<file path="src/rtl/exception_sequencer.sv">
// exception_sequencer: interrupt entry and eret return sequencer.
// Owns SR/ESR/ECA/EPC/EDATA and drives the fetch redirect handshake.
module exception_sequencer #(
  parameter int unsigned    DW          = 32,
  parameter int unsigned    CW          = 23,
  parameter logic [DW-1:0]  SISR        = '0,
  parameter logic [CW-1:0]  REPEAT_MASK = '0
) (
  input  logic          clk,
  input  logic          reset,
  input  logic [CW-1:0] mca,
  input  logic          jisr,
  input  logic [31:0]   il,
  input  logic [DW-1:0] pc_cur,
  input  logic [DW-1:0] pc_next,
  input  logic [DW-1:0] edata_in,
  input  logic          eret,
  input  logic          spr_we,
  input  logic [2:0]    spr_wa,
  input  logic [DW-1:0] spr_wd,
  input  logic [2:0]    spr_ra,
  output logic [DW-1:0] spr_rd,
  output logic [DW-1:0] sr,
  output logic          redirect_valid,
  output logic [DW-1:0] redirect_pc,
  input  logic          redirect_ready,
  output logic          flush,
  output logic          busy
);

  typedef enum logic {
    S_IDLE,
    S_REDIRECT
  } state_t;

  state_t        r_state;
  state_t        w_state_nxt;

  logic [DW-1:0] r_sr;
  logic [DW-1:0] r_esr;
  logic [CW-1:0] r_eca;
  logic [DW-1:0] r_epc;
  logic [DW-1:0] r_edata;
  logic [DW-1:0] r_target;

  logic          w_take_rst;
  logic          w_take_entry;
  logic          w_take_eret;
  logic          w_spr_wr;
  logic          w_in_redirect;
  logic          w_repeat;
  logic [31:0]   w_repeat_mask;

  // Mask is widened to the full il width so bits above CW never match.
  assign w_repeat_mask = 32'(REPEAT_MASK);
  assign w_repeat      = |(il & w_repeat_mask);
  assign w_in_redirect = (r_state == S_REDIRECT);

  // Next-state and event decode; reset cause preempts everything.
  always_comb begin
    w_state_nxt  = r_state;
    w_take_rst   = 1'b0;
    w_take_entry = 1'b0;
    w_take_eret  = 1'b0;
    w_spr_wr     = 1'b0;
    if (mca[0]) begin
      w_take_rst  = 1'b1;
      w_state_nxt = S_REDIRECT;
    end else begin
      unique case (r_state)
        S_IDLE: begin
          if (jisr) begin
            w_take_entry = 1'b1;
            w_state_nxt  = S_REDIRECT;
          end else if (eret) begin
            w_take_eret = 1'b1;
            w_state_nxt = S_REDIRECT;
          end else if (spr_we) begin
            w_spr_wr = 1'b1;
          end
        end
        S_REDIRECT: begin
          if (redirect_ready) begin
            w_state_nxt = S_IDLE;
          end
        end
        default: w_state_nxt = S_IDLE;
      endcase
    end
  end

  // Handshake outputs are pure functions of the state.
  always_comb begin
    redirect_valid = w_in_redirect;
    flush          = w_in_redirect;
    busy           = w_in_redirect;
    redirect_pc    = w_in_redirect ? r_target : '0;
  end

  // State register.
  always_ff @(posedge clk) begin
    if (reset) begin
      r_state <= S_IDLE;
    end else begin
      r_state <= w_state_nxt;
    end
  end

  // Special-purpose registers and redirect target.
  always_ff @(posedge clk) begin
    if (reset) begin
      r_sr     <= '0;
      r_esr    <= '0;
      r_eca    <= '0;
      r_epc    <= '0;
      r_edata  <= '0;
      r_target <= '0;
    end else if (w_take_rst) begin
      r_sr     <= '0;
      r_target <= SISR;
    end else if (w_take_entry) begin
      r_eca    <= mca;
      r_esr    <= r_sr;
      r_sr     <= '0;
      r_edata  <= edata_in;
      r_epc    <= w_repeat ? pc_cur : pc_next;
      r_target <= SISR;
    end else if (w_take_eret) begin
      r_sr     <= r_esr;
      r_target <= r_epc;
    end else if (w_spr_wr) begin
      unique case (spr_wa)
        3'd0:    r_sr    <= spr_wd;
        3'd1:    r_esr   <= spr_wd;
        3'd2:    r_eca   <= spr_wd[CW-1:0];
        3'd3:    r_epc   <= spr_wd;
        3'd4:    r_edata <= spr_wd;
        default: ;
      endcase
    end
  end

  // SPR read port, current register contents only.
  always_comb begin
    spr_rd = '0;
    unique case (spr_ra)
      3'd0:    spr_rd = r_sr;
      3'd1:    spr_rd = r_esr;
      3'd2:    spr_rd = DW'(r_eca);
      3'd3:    spr_rd = r_epc;
      3'd4:    spr_rd = r_edata;
      default: spr_rd = '0;
    endcase
  end

  assign sr = r_sr;

endmodule

</file>
<file path="config.mk">
export PLATFORM = ihp-sg13g2
export DESIGN_NAME = exception_sequencer
export DESIGN_NICKNAME = d
export VERILOG_FILES = /design/src/rtl/exception_sequencer.sv
export SDC_FILE = /design/constraint.sdc
export NUM_CORES = 1
export LEC_CHECK = 0
export BUFFER_PORTS_ARGS = -buffer_cell sg13g2_buf_4
export CORE_ASPECT_RATIO = 0.8
export CORE_UTILIZATION = 45
export CTS_CLUSTER_DIAMETER = 50
export CTS_CLUSTER_SIZE = 8
export DETAILED_ROUTE_END_ITERATION = 16
export GPL_TIMING_DRIVEN = 1
export PLACE_DENSITY = 0.74
export SLEW_MARGIN = 10
export SYNTH_ARGS = -nofsm -noshare
export SYNTH_HDL_FRONTEND = slang
export SYNTH_SLANG_ARGS = --single-unit
</file>
<file path="constraint.sdc">
create_clock -name clk -period 3.7 [get_ports clk]
set_input_delay 0.74 -clock clk [delete_from_list [all_inputs] [get_ports clk]]
set_output_delay 0.74 -clock clk [all_outputs]
set_load 0.01 [all_outputs]
</file>
==> metrics.cfg, run 1 <==
[cts]
cts_root_buf=buf_8
cts_sinks=184
path_clk_slew_ns=0.03
clk_latency_ns=0.37
cts_setup_buffers=0
cts_buffers=49
cts_tree=built
clockBufferDepth=3
h-tree-depth=5
cts_resized=0
ctsHoldBuffers=0

[setup_path]
r2r_setup_slack_ns=1.52
worst_ep_arrival_time_ns=2.16
cp_max_fo=8
crit_slowest_cell=buf_1
cp-end-kind=output port
cpMostUsedCell=buf_1
crit_chain=buf_4 -> buf_1 -> buf_1 -> buf_1 -> mux2_1 -> a22oi_1 -> o21ai_1 -> buf_4
critical_path_class=in2out
crit_path_max_incr_delay_ns=0.29
worstPathRequired_ns=2.96
setup.worst_path.start_class=input port

[timing]
rsz0062_at_grt=false
finalSetupViolations=0
fin_crit_sh_pct=78.3
drv_fanout=1
clock-skew-final_ns=0.00536
totalNegativeSetupSlack_ns=0
final_max_slew_viol_count=0
fmax_ghz=0.345
finalHoldViolations=0
slew_headroom_pct=74.5
worst_pin_slew_ns=0.638
finalCriticalPeriod_ns=2.90

[global_routing]
antenna_found_initial=0
grt_max_degree=17
grt_pass1_vias=10700
grt_pass1_wl_mm=79.7
globalRouteOverflowTotal=0
grt_usage_pct=11.9

[power]
peakVddDrop_mv=3.89
p_per_area_nw_per_um2=205
p_leak_uw=1.19

[drt]
top_layer_used=Metal5
vias=10500
firstDrtPassIters=5
drtAntennaViolNets=0
drt_wl_total_mm=53.5
wire_per_inst_um=31.3
viasPerCell=6.12
wl_metal3_mm=25.0
drc=0
drt_iter0_markers=603
wl_metal4_mm=2.89
wirelength_metal2_mm=25.6

[floorplanning]
num_rows=48
initial_core_util_pct=45.8
dieHeight_um=219
taps=0
core_area_sq_um=41600
boundaryPins=294
die_area_sq_um=58100
die-width_um=265

[synth]
ys.flop_type=dfrbpq_1
synthTopCellsByCount=184 x dfrbpq_1, 181 x nand2_1, 107 x nor3_1
yosysTopAreaCellShare_pct=47.3
synth_area_leaders=dfrbpq_1 47%, nand2_1 6.9%, nor3_1 5.1%
syn_area_sq_um=19100
yosysTopAreaCell=dfrbpq_1
synth_warnings=1
syn_avg_cell_area_sq_um=15.6
seq_area_frac_synth_pct=47.3
synthDistinctLibCells=27
ys_seq_elements=184
yosysMostFrequentCell=dfrbpq_1
postSynthCellCount=1222

[placement]
gp_congestion=0.545
io_buffer_count=229
hpwl_mm=43.5

[final_layout]
num_antenna_cells=0
layout-drive-gt1-share_pct=18.7
area_growth_pct=32.1
fin_util_pct=60.5
fin_nets=1899

[hold_path]
hp-class=reg2reg

[status]
status=finished, violations left
violations=fanout limit

[run]
timing.max_cap.violations=0

==> layout make-up <==
type	instances	area [sq um]
clock buffers	49	1500
flip-flops and latches	184	9010
inverters	67	365
clock inverters	8	43.5
multi-input cells	843	8550
tie cells	184	1340
repair buffers	375	4390
fillers	2204	16400
==> path summary, 6_finish.rpt <==
kind / cells after the start / to / start
worst max-delay path: 8 / spr_rd[11] / spr_ra[1]
worst max register to register: 7 / r_target[25] / busy
worst min-delay path: 2 / r_edata[5] / r_edata[5]
worst min register to register: 2 / r_edata[5] / r_edata[5]
==> state kept, by name, summed over array words and instances (netlist names) <==
| signal | count |
|---|---|
| r_epc | 32 |
| busy | 1 |
| r_target | 32 |
| sr | 32 |
| r_edata | 32 |
| r_eca | 23 |
| r_esr | 32 |
==> metrics by stage <==
stage | hold WS, ns | setup slack [ns] | cells | total power, uW | instance area, sq um
after floorplan | 0.265 | 1.46 | 1405 | 3040 | 20400
after global placement | 0.275 | 0.838 | 1653 | 3220 | 23600
after detailed placement | 0.281 | 0.812 | 1653 | 3240 | 23600
after CTS | 0.288 | 0.815 | 1710 | 5160 | 25200
after global routing | 0.307 | 0.683 | 1710 | 5290 | 25200
final | 0.288 | 0.803 | 1710 | 5170 | 25200
==> report_power, final <==
group	switching, uW	internal, uW
Clock	656	1290
Sequential	39.0	2790
Combinational	226	174
Total	921	4250
==> cells by family after synthesis <==
kind of cell / synth area share (%)
mux: 4.95
other cells: 0.0381
simple gates: 27.6
buf+inv: 7.90
flops: 47.3
compound gates: 12.2
==> layout by cell type (no fill, tap or decap), types with 16 or more instances in the layout <==
cell type / count
and2_1: 37
tiehi: 184
o21ai_1: 73
buf_16: 16
nand2_1: 181
nor2_1: 88
nand3_1: 97
buf_8: 33
dfrbpq_1: 184
nor4_2: 33
buf_1: 144
buf_4: 229
mux2_1: 52
a22oi_1: 52
a221oi_1: 55
a21oi_1: 34
inv_1: 75
nor3_1: 107
==> worst max-delay path: cells and delay by family <==
kind                   cells  cell delay [ns]
AO/OA/AOI/OAI              2             0.21
buffers and inverters      5             0.99
multiplexers               1             0.21
==> layer usage <==
layer / global-route usage, % / vias to the layer above
Metal5: 0 / -
Metal1: - / 5214
Metal3: 20.6 / 485
Metal4: 0.472 / 2
Metal2: 27.3 / 4758
(Power assumes the default switching activity.)
==> run 2, diff against run 1 <==
- clock period: 3.7 -> 2.9 ns (I/O delays scaled with it)
==> metrics.cfg, run 2 (same netlist as run 1, synthesis figures left out) <==
[drt]
wl_metal3_mm=24.9  ; -0.26%
drt_wl_total_mm=53.5  ; about the same
firstDrtPassIters=5  ; unchanged
viasPerCell=6.11  ; about the same
drt_iter0_markers=700  ; +16%
wirelength_metal2_mm=25.7  ; +0.41%
wire_per_inst_um=31.3  ; -0.13%
drc=0  ; unchanged
wl_metal4_mm=2.77  ; -4.4%
vias=10500  ; +0.086%
drtAntennaViolNets=0  ; unchanged

[setup_path]
worst_ep_arrival_time_ns=1.72  ; -0.44 ns
reg2reg_depth=6  ; -1
setup.worst_path.start_class=input port
worstPathRequired_ns=2.32  ; -0.64 ns
cp_max_fo=7  ; -1
cp-end-kind=output port
critical_path_class=in2out

[cts]
cts_buffers=49  ; unchanged
cts_tree=built
clockBufferDepth=3  ; unchanged
cts_setup_buffers=0  ; unchanged
cts_resized=0  ; unchanged
h-tree-depth=5  ; unchanged
cts_sinks=184  ; unchanged
path_clk_slew_ns=0.03  ; about the same
clk_latency_ns=0.37  ; about the same
ctsHoldBuffers=0  ; unchanged
cts_root_buf=buf_8

[timing]
clock-skew-final_ns=0.00836  ; +0.00300 ns
worst_pin_slew_ns=0.599  ; -0.0390 ns
finalHoldViolations=0  ; unchanged
rsz0062_at_grt=false
finalCriticalPeriod_ns=2.30
finalSetupViolations=0  ; unchanged
final_max_slew_viol_count=0  ; unchanged
fmax_ghz=0.436
drv_fanout=1  ; unchanged
fin_crit_sh_pct=79.2
slew_headroom_pct=76.1  ; +1.6 points
totalNegativeSetupSlack_ns=0  ; unchanged

[final_layout]
num_antenna_cells=0  ; unchanged
final_common_cell=buf_4
fin_nets=1901  ; +0.11%
layout-drive-gt1-share_pct=19.2  ; +0.50 points
final_cells=1712  ; +0.12%
area_growth_pct=32.4
most-common-layout-cells=231 x buf_4, 184 x dfrbpq_1, 184 x tiehi

[global_routing]
globalRouteOverflowTotal=0  ; unchanged
antenna_found_initial=0  ; unchanged
grt_usage_pct=11.9  ; about the same
grt_max_degree=17  ; unchanged
grt_pass1_vias=10600  ; -0.85%
grt_pass1_wl_mm=79.6  ; -0.24%

[placement]
hpwl_mm=43.5  ; about the same
gp_congestion=0.537  ; -1.4%
dp.cells=1655  ; +0.12%
io_buffer_count=229  ; unchanged

[floorplanning]
die_area_sq_um=58100  ; unchanged
dieHeight_um=219  ; unchanged
boundaryPins=294  ; unchanged
taps=0  ; unchanged
die-width_um=265  ; unchanged
core_area_sq_um=41600  ; unchanged
num_rows=48  ; unchanged
initial_core_util_pct=45.8  ; unchanged

[status]
violations=fanout limit
status=finished, violations left

[power]
peakVddDrop_mv=4.10  ; +5.4%
total_power_uw=6590  ; +27%
p_per_area_nw_per_um2=261  ; +27%
p_leak_uw=1.20  ; +0.61%

[hold_path]
hold_depth=2  ; unchanged
hp-class=reg2reg

[run]
timing.max_cap.violations=0  ; unchanged

[run 2: worst paths after layout]
path,slack (ns),to,start
max reg2reg,0.98,r_esr[8],busy
min,0.29,r_edata[25],r_edata[25]
max,0.60,spr_rd[15],spr_ra[2]
min reg2reg,0.29,r_edata[25],r_edata[25]
[run 2: final cells by class]
class	instances	area [sq um]
repair buffers	377	4440
clock buffers	49	1500
multi-input cells	843	8550
fillers	2170	16400
tie cells	184	1340
flip-flops and latches	184	9010
clock inverters	8	43.5
inverters	67	365
[run 2: routing by layer]
| layer | GRT usage, % | part of all wire, % |
|---|---|---|
| Metal4 | 0.509 | 5.2 |
| Metal3 | 20.3 | 47 |
| Metal2 | 27.5 | 48 |
| Metal5 | 0.0540 | 0.17 |
[run 2: where the power goes]
| group | switching [uW] | internal [uW] |
|---|---|---|
| clock network | 825 | 1650 |
| logic | 288 | 225 |
| registers | 49.6 | 3550 |
[run 2: critical path, cell delays in order]
cell	delay, ns
buf_4	0.08
inv_1	0.07
nor2_1	0.36
buf_4	0.25
a22oi_1	0.09
o21ai_1	0.15
buf_4	0.14
[run 2: metrics by stage]
stage               hold WS [ns]  instance area (sq um)  setup slack [ns]  util, %
floorplan                  0.265                  20400             0.980        -
global placement           0.275                  23700             0.626     56.9
detailed placement         0.278                  23700             0.602     56.9
CTS                        0.286                  25300             0.586     60.7
global route               0.301                  25300             0.468     60.7
finish                     0.288                  25300             0.604     60.7
==> run 3, diff against run 2 <==
- PLACE_DENSITY: 0.74 -> 0.76
- clock period: 2.9 -> 2 ns (I/O delays scaled with it)
==> metrics.cfg, run 3 (same netlist as run 1, synthesis figures left out) <==
[status]
status=finished, violations left
violations=fanout limit

[timing]
finalSetupViolations=0  ; unchanged
rsz0062_at_grt=false
totalNegativeSetupSlack_ns=0  ; unchanged
slew_headroom_pct=80.8  ; +4.7 points
fin_crit_sh_pct=90.8
final_max_slew_viol_count=0  ; unchanged
finalHoldViolations=0  ; unchanged
finalCriticalPeriod_ns=1.82
fmax_ghz=0.551
clock-skew-final_ns=0.00536  ; -0.00299 ns
drv_fanout=1  ; unchanged
worst_pin_slew_ns=0.480  ; -0.119 ns

[power]
peakVddDrop_mv=11.0  ; +170%
total_power_uw=9590  ; +46%
p_leak_uw=1.19  ; -0.71%
p_per_area_nw_per_um2=375  ; +44%

[floorplanning]
num_rows=48  ; unchanged
die-width_um=265  ; unchanged
boundaryPins=294  ; unchanged
dieHeight_um=219  ; unchanged
initial_core_util_pct=45.8  ; unchanged
die_area_sq_um=58100  ; unchanged
core_area_sq_um=41600  ; unchanged
taps=0  ; unchanged

[global_routing]
globalRouteOverflowTotal=0  ; unchanged
antenna_found_initial=0  ; unchanged
grt_usage_pct=12.0  ; +0.10 points
grt_max_degree=17  ; unchanged
grt_pass1_wl_mm=80.1  ; +0.67%
grt_pass1_vias=10800  ; +2.2%

[placement]
hpwl_mm=44.0  ; +1.2%
gp_congestion=0.566  ; +5.3%
io_buffer_count=229  ; unchanged

[setup_path]
cpMostUsedCell=buf_1
crit_chain=buf_1 -> buf_2 -> buf_1 -> and2_1 -> buf_4
path_buf_inv=4  ; unchanged
setup.worst_path.start_class=register
cp_max_fo=8  ; +1
r2r_setup_slack_ns=0.31  ; -0.67 ns
cpLargestDelayFamily=buffers and inverters
crit_path_max_incr_delay_ns=0.27  ; -0.09 ns
worst_ep_arrival_time_ns=1.42  ; -0.30 ns
crit_slowest_cell=dfrbpq_1
worstPathRequired_ns=1.60  ; -0.72 ns
cp-end-kind=output port
critical_path_class=reg2out

[final_layout]
area_growth_pct=34.2
layout-drive-gt1-share_pct=20.6  ; +1.4 points
most-common-layout-cells=237 x buf_4, 184 x dfrbpq_1, 184 x tiehi
num_antenna_cells=0  ; unchanged
fin_nets=1926  ; +1.3%
final_common_cell=buf_4

[cts]
path_clk_slew_ns=0.03  ; about the same
cts_sinks=184  ; unchanged
cts_tree=built
clockBufferDepth=3  ; unchanged
cts_root_buf=buf_8
clk_latency_ns=0.37  ; about the same
cts_buffers=49  ; unchanged
h-tree-depth=5  ; unchanged

[drt]
drt_wl_total_mm=53.9  ; +0.76%
vias=10600  ; +1.0%
wire_per_inst_um=31.0  ; -0.69%
viasPerCell=6.09  ; -0.42%
drtAntennaViolNets=0  ; unchanged
firstDrtPassIters=5  ; unchanged
drt_iter0_markers=715  ; +2.1%
drc=0  ; unchanged

[hold_path]
hp-class=in2reg

[run]
timing.max_cap.violations=0  ; unchanged

run 3: cell count changes in the layout (fill, tap and decap cells not counted):
cell | previous run | this run
buf_2 | 8 | 26
buf_4 | 231 | 237
buf_8 | 34 | 39
buf_1 | 137 | 133
run 3: what timing repair did:
item / in CTS / in global routing
hold buffers: 0 / 0
gates resized for setup: 0 / 1
setup endpoints to repair: 0 / 3
setup buffers: 0 / 0
run 3: per-stage QoR:
| step | setup WS (ns) | util (%) | cell area (sq um) | cells | hold WS (ns) |
|---|---|---|---|---|---|
| floorplan | 0.440 | - | 20400 | 1405 | 0.265 |
| global placement | 0.256 | 57.7 | 24000 | 1680 | 0.277 |
| detailed placement | 0.203 | 57.7 | 24000 | 1680 | 0.281 |
| CTS | 0.0901 | 61.5 | 25600 | 1737 | 0.174 |
| global route | 0.0596 | 61.5 | 25600 | 1737 | 0.167 |
| finish | 0.185 | 61.5 | 25600 | 1737 | 0.196 |
run 3: area by class of cell:
| type | instances | area [sq um] |
|---|---|---|
| Timing Repair Buffer | 402 | 4780 |
| Tie cell | 184 | 1340 |
| Clock buffer | 49 | 1500 |
| Fill cell | 2118 | 16000 |
| Multi-Input combinational cell | 843 | 8550 |
| Inverter | 67 | 365 |
| Clock inverter | 8 | 43.5 |
| Sequential cell | 184 | 9010 |
run 3: worst paths after layout:
| path | startpoint | end | cells past startpoint |
|---|---|---|---|
| worst max-delay path | busy | redirect_pc[14] | 5 |
| worst max register to register | busy | r_esr[2] | 7 |
| worst min register to register | r_edata[31] | r_edata[31] | 2 |
| worst min-delay path | reset | busy | 2 |
run 3: report_power, final:
part / total [uW] / internal [uW] / switching [uW]
Combinational: 766 / 342 / 424
Clock: 3600 / 2390 / 1210
Sequential: 5230 / 5150 / 73.2
Total: 9590 / 7880 / 1710
run 3: layer usage:
| layer | wire, um | GRT usage, % |
|---|---|---|
| Metal2 | 25800 | 27.2 |
| Metal3 | 25500 | 21.0 |
| Metal4 | 2490 | 0.524 |
| Metal5 | 83 | 0.0180 |
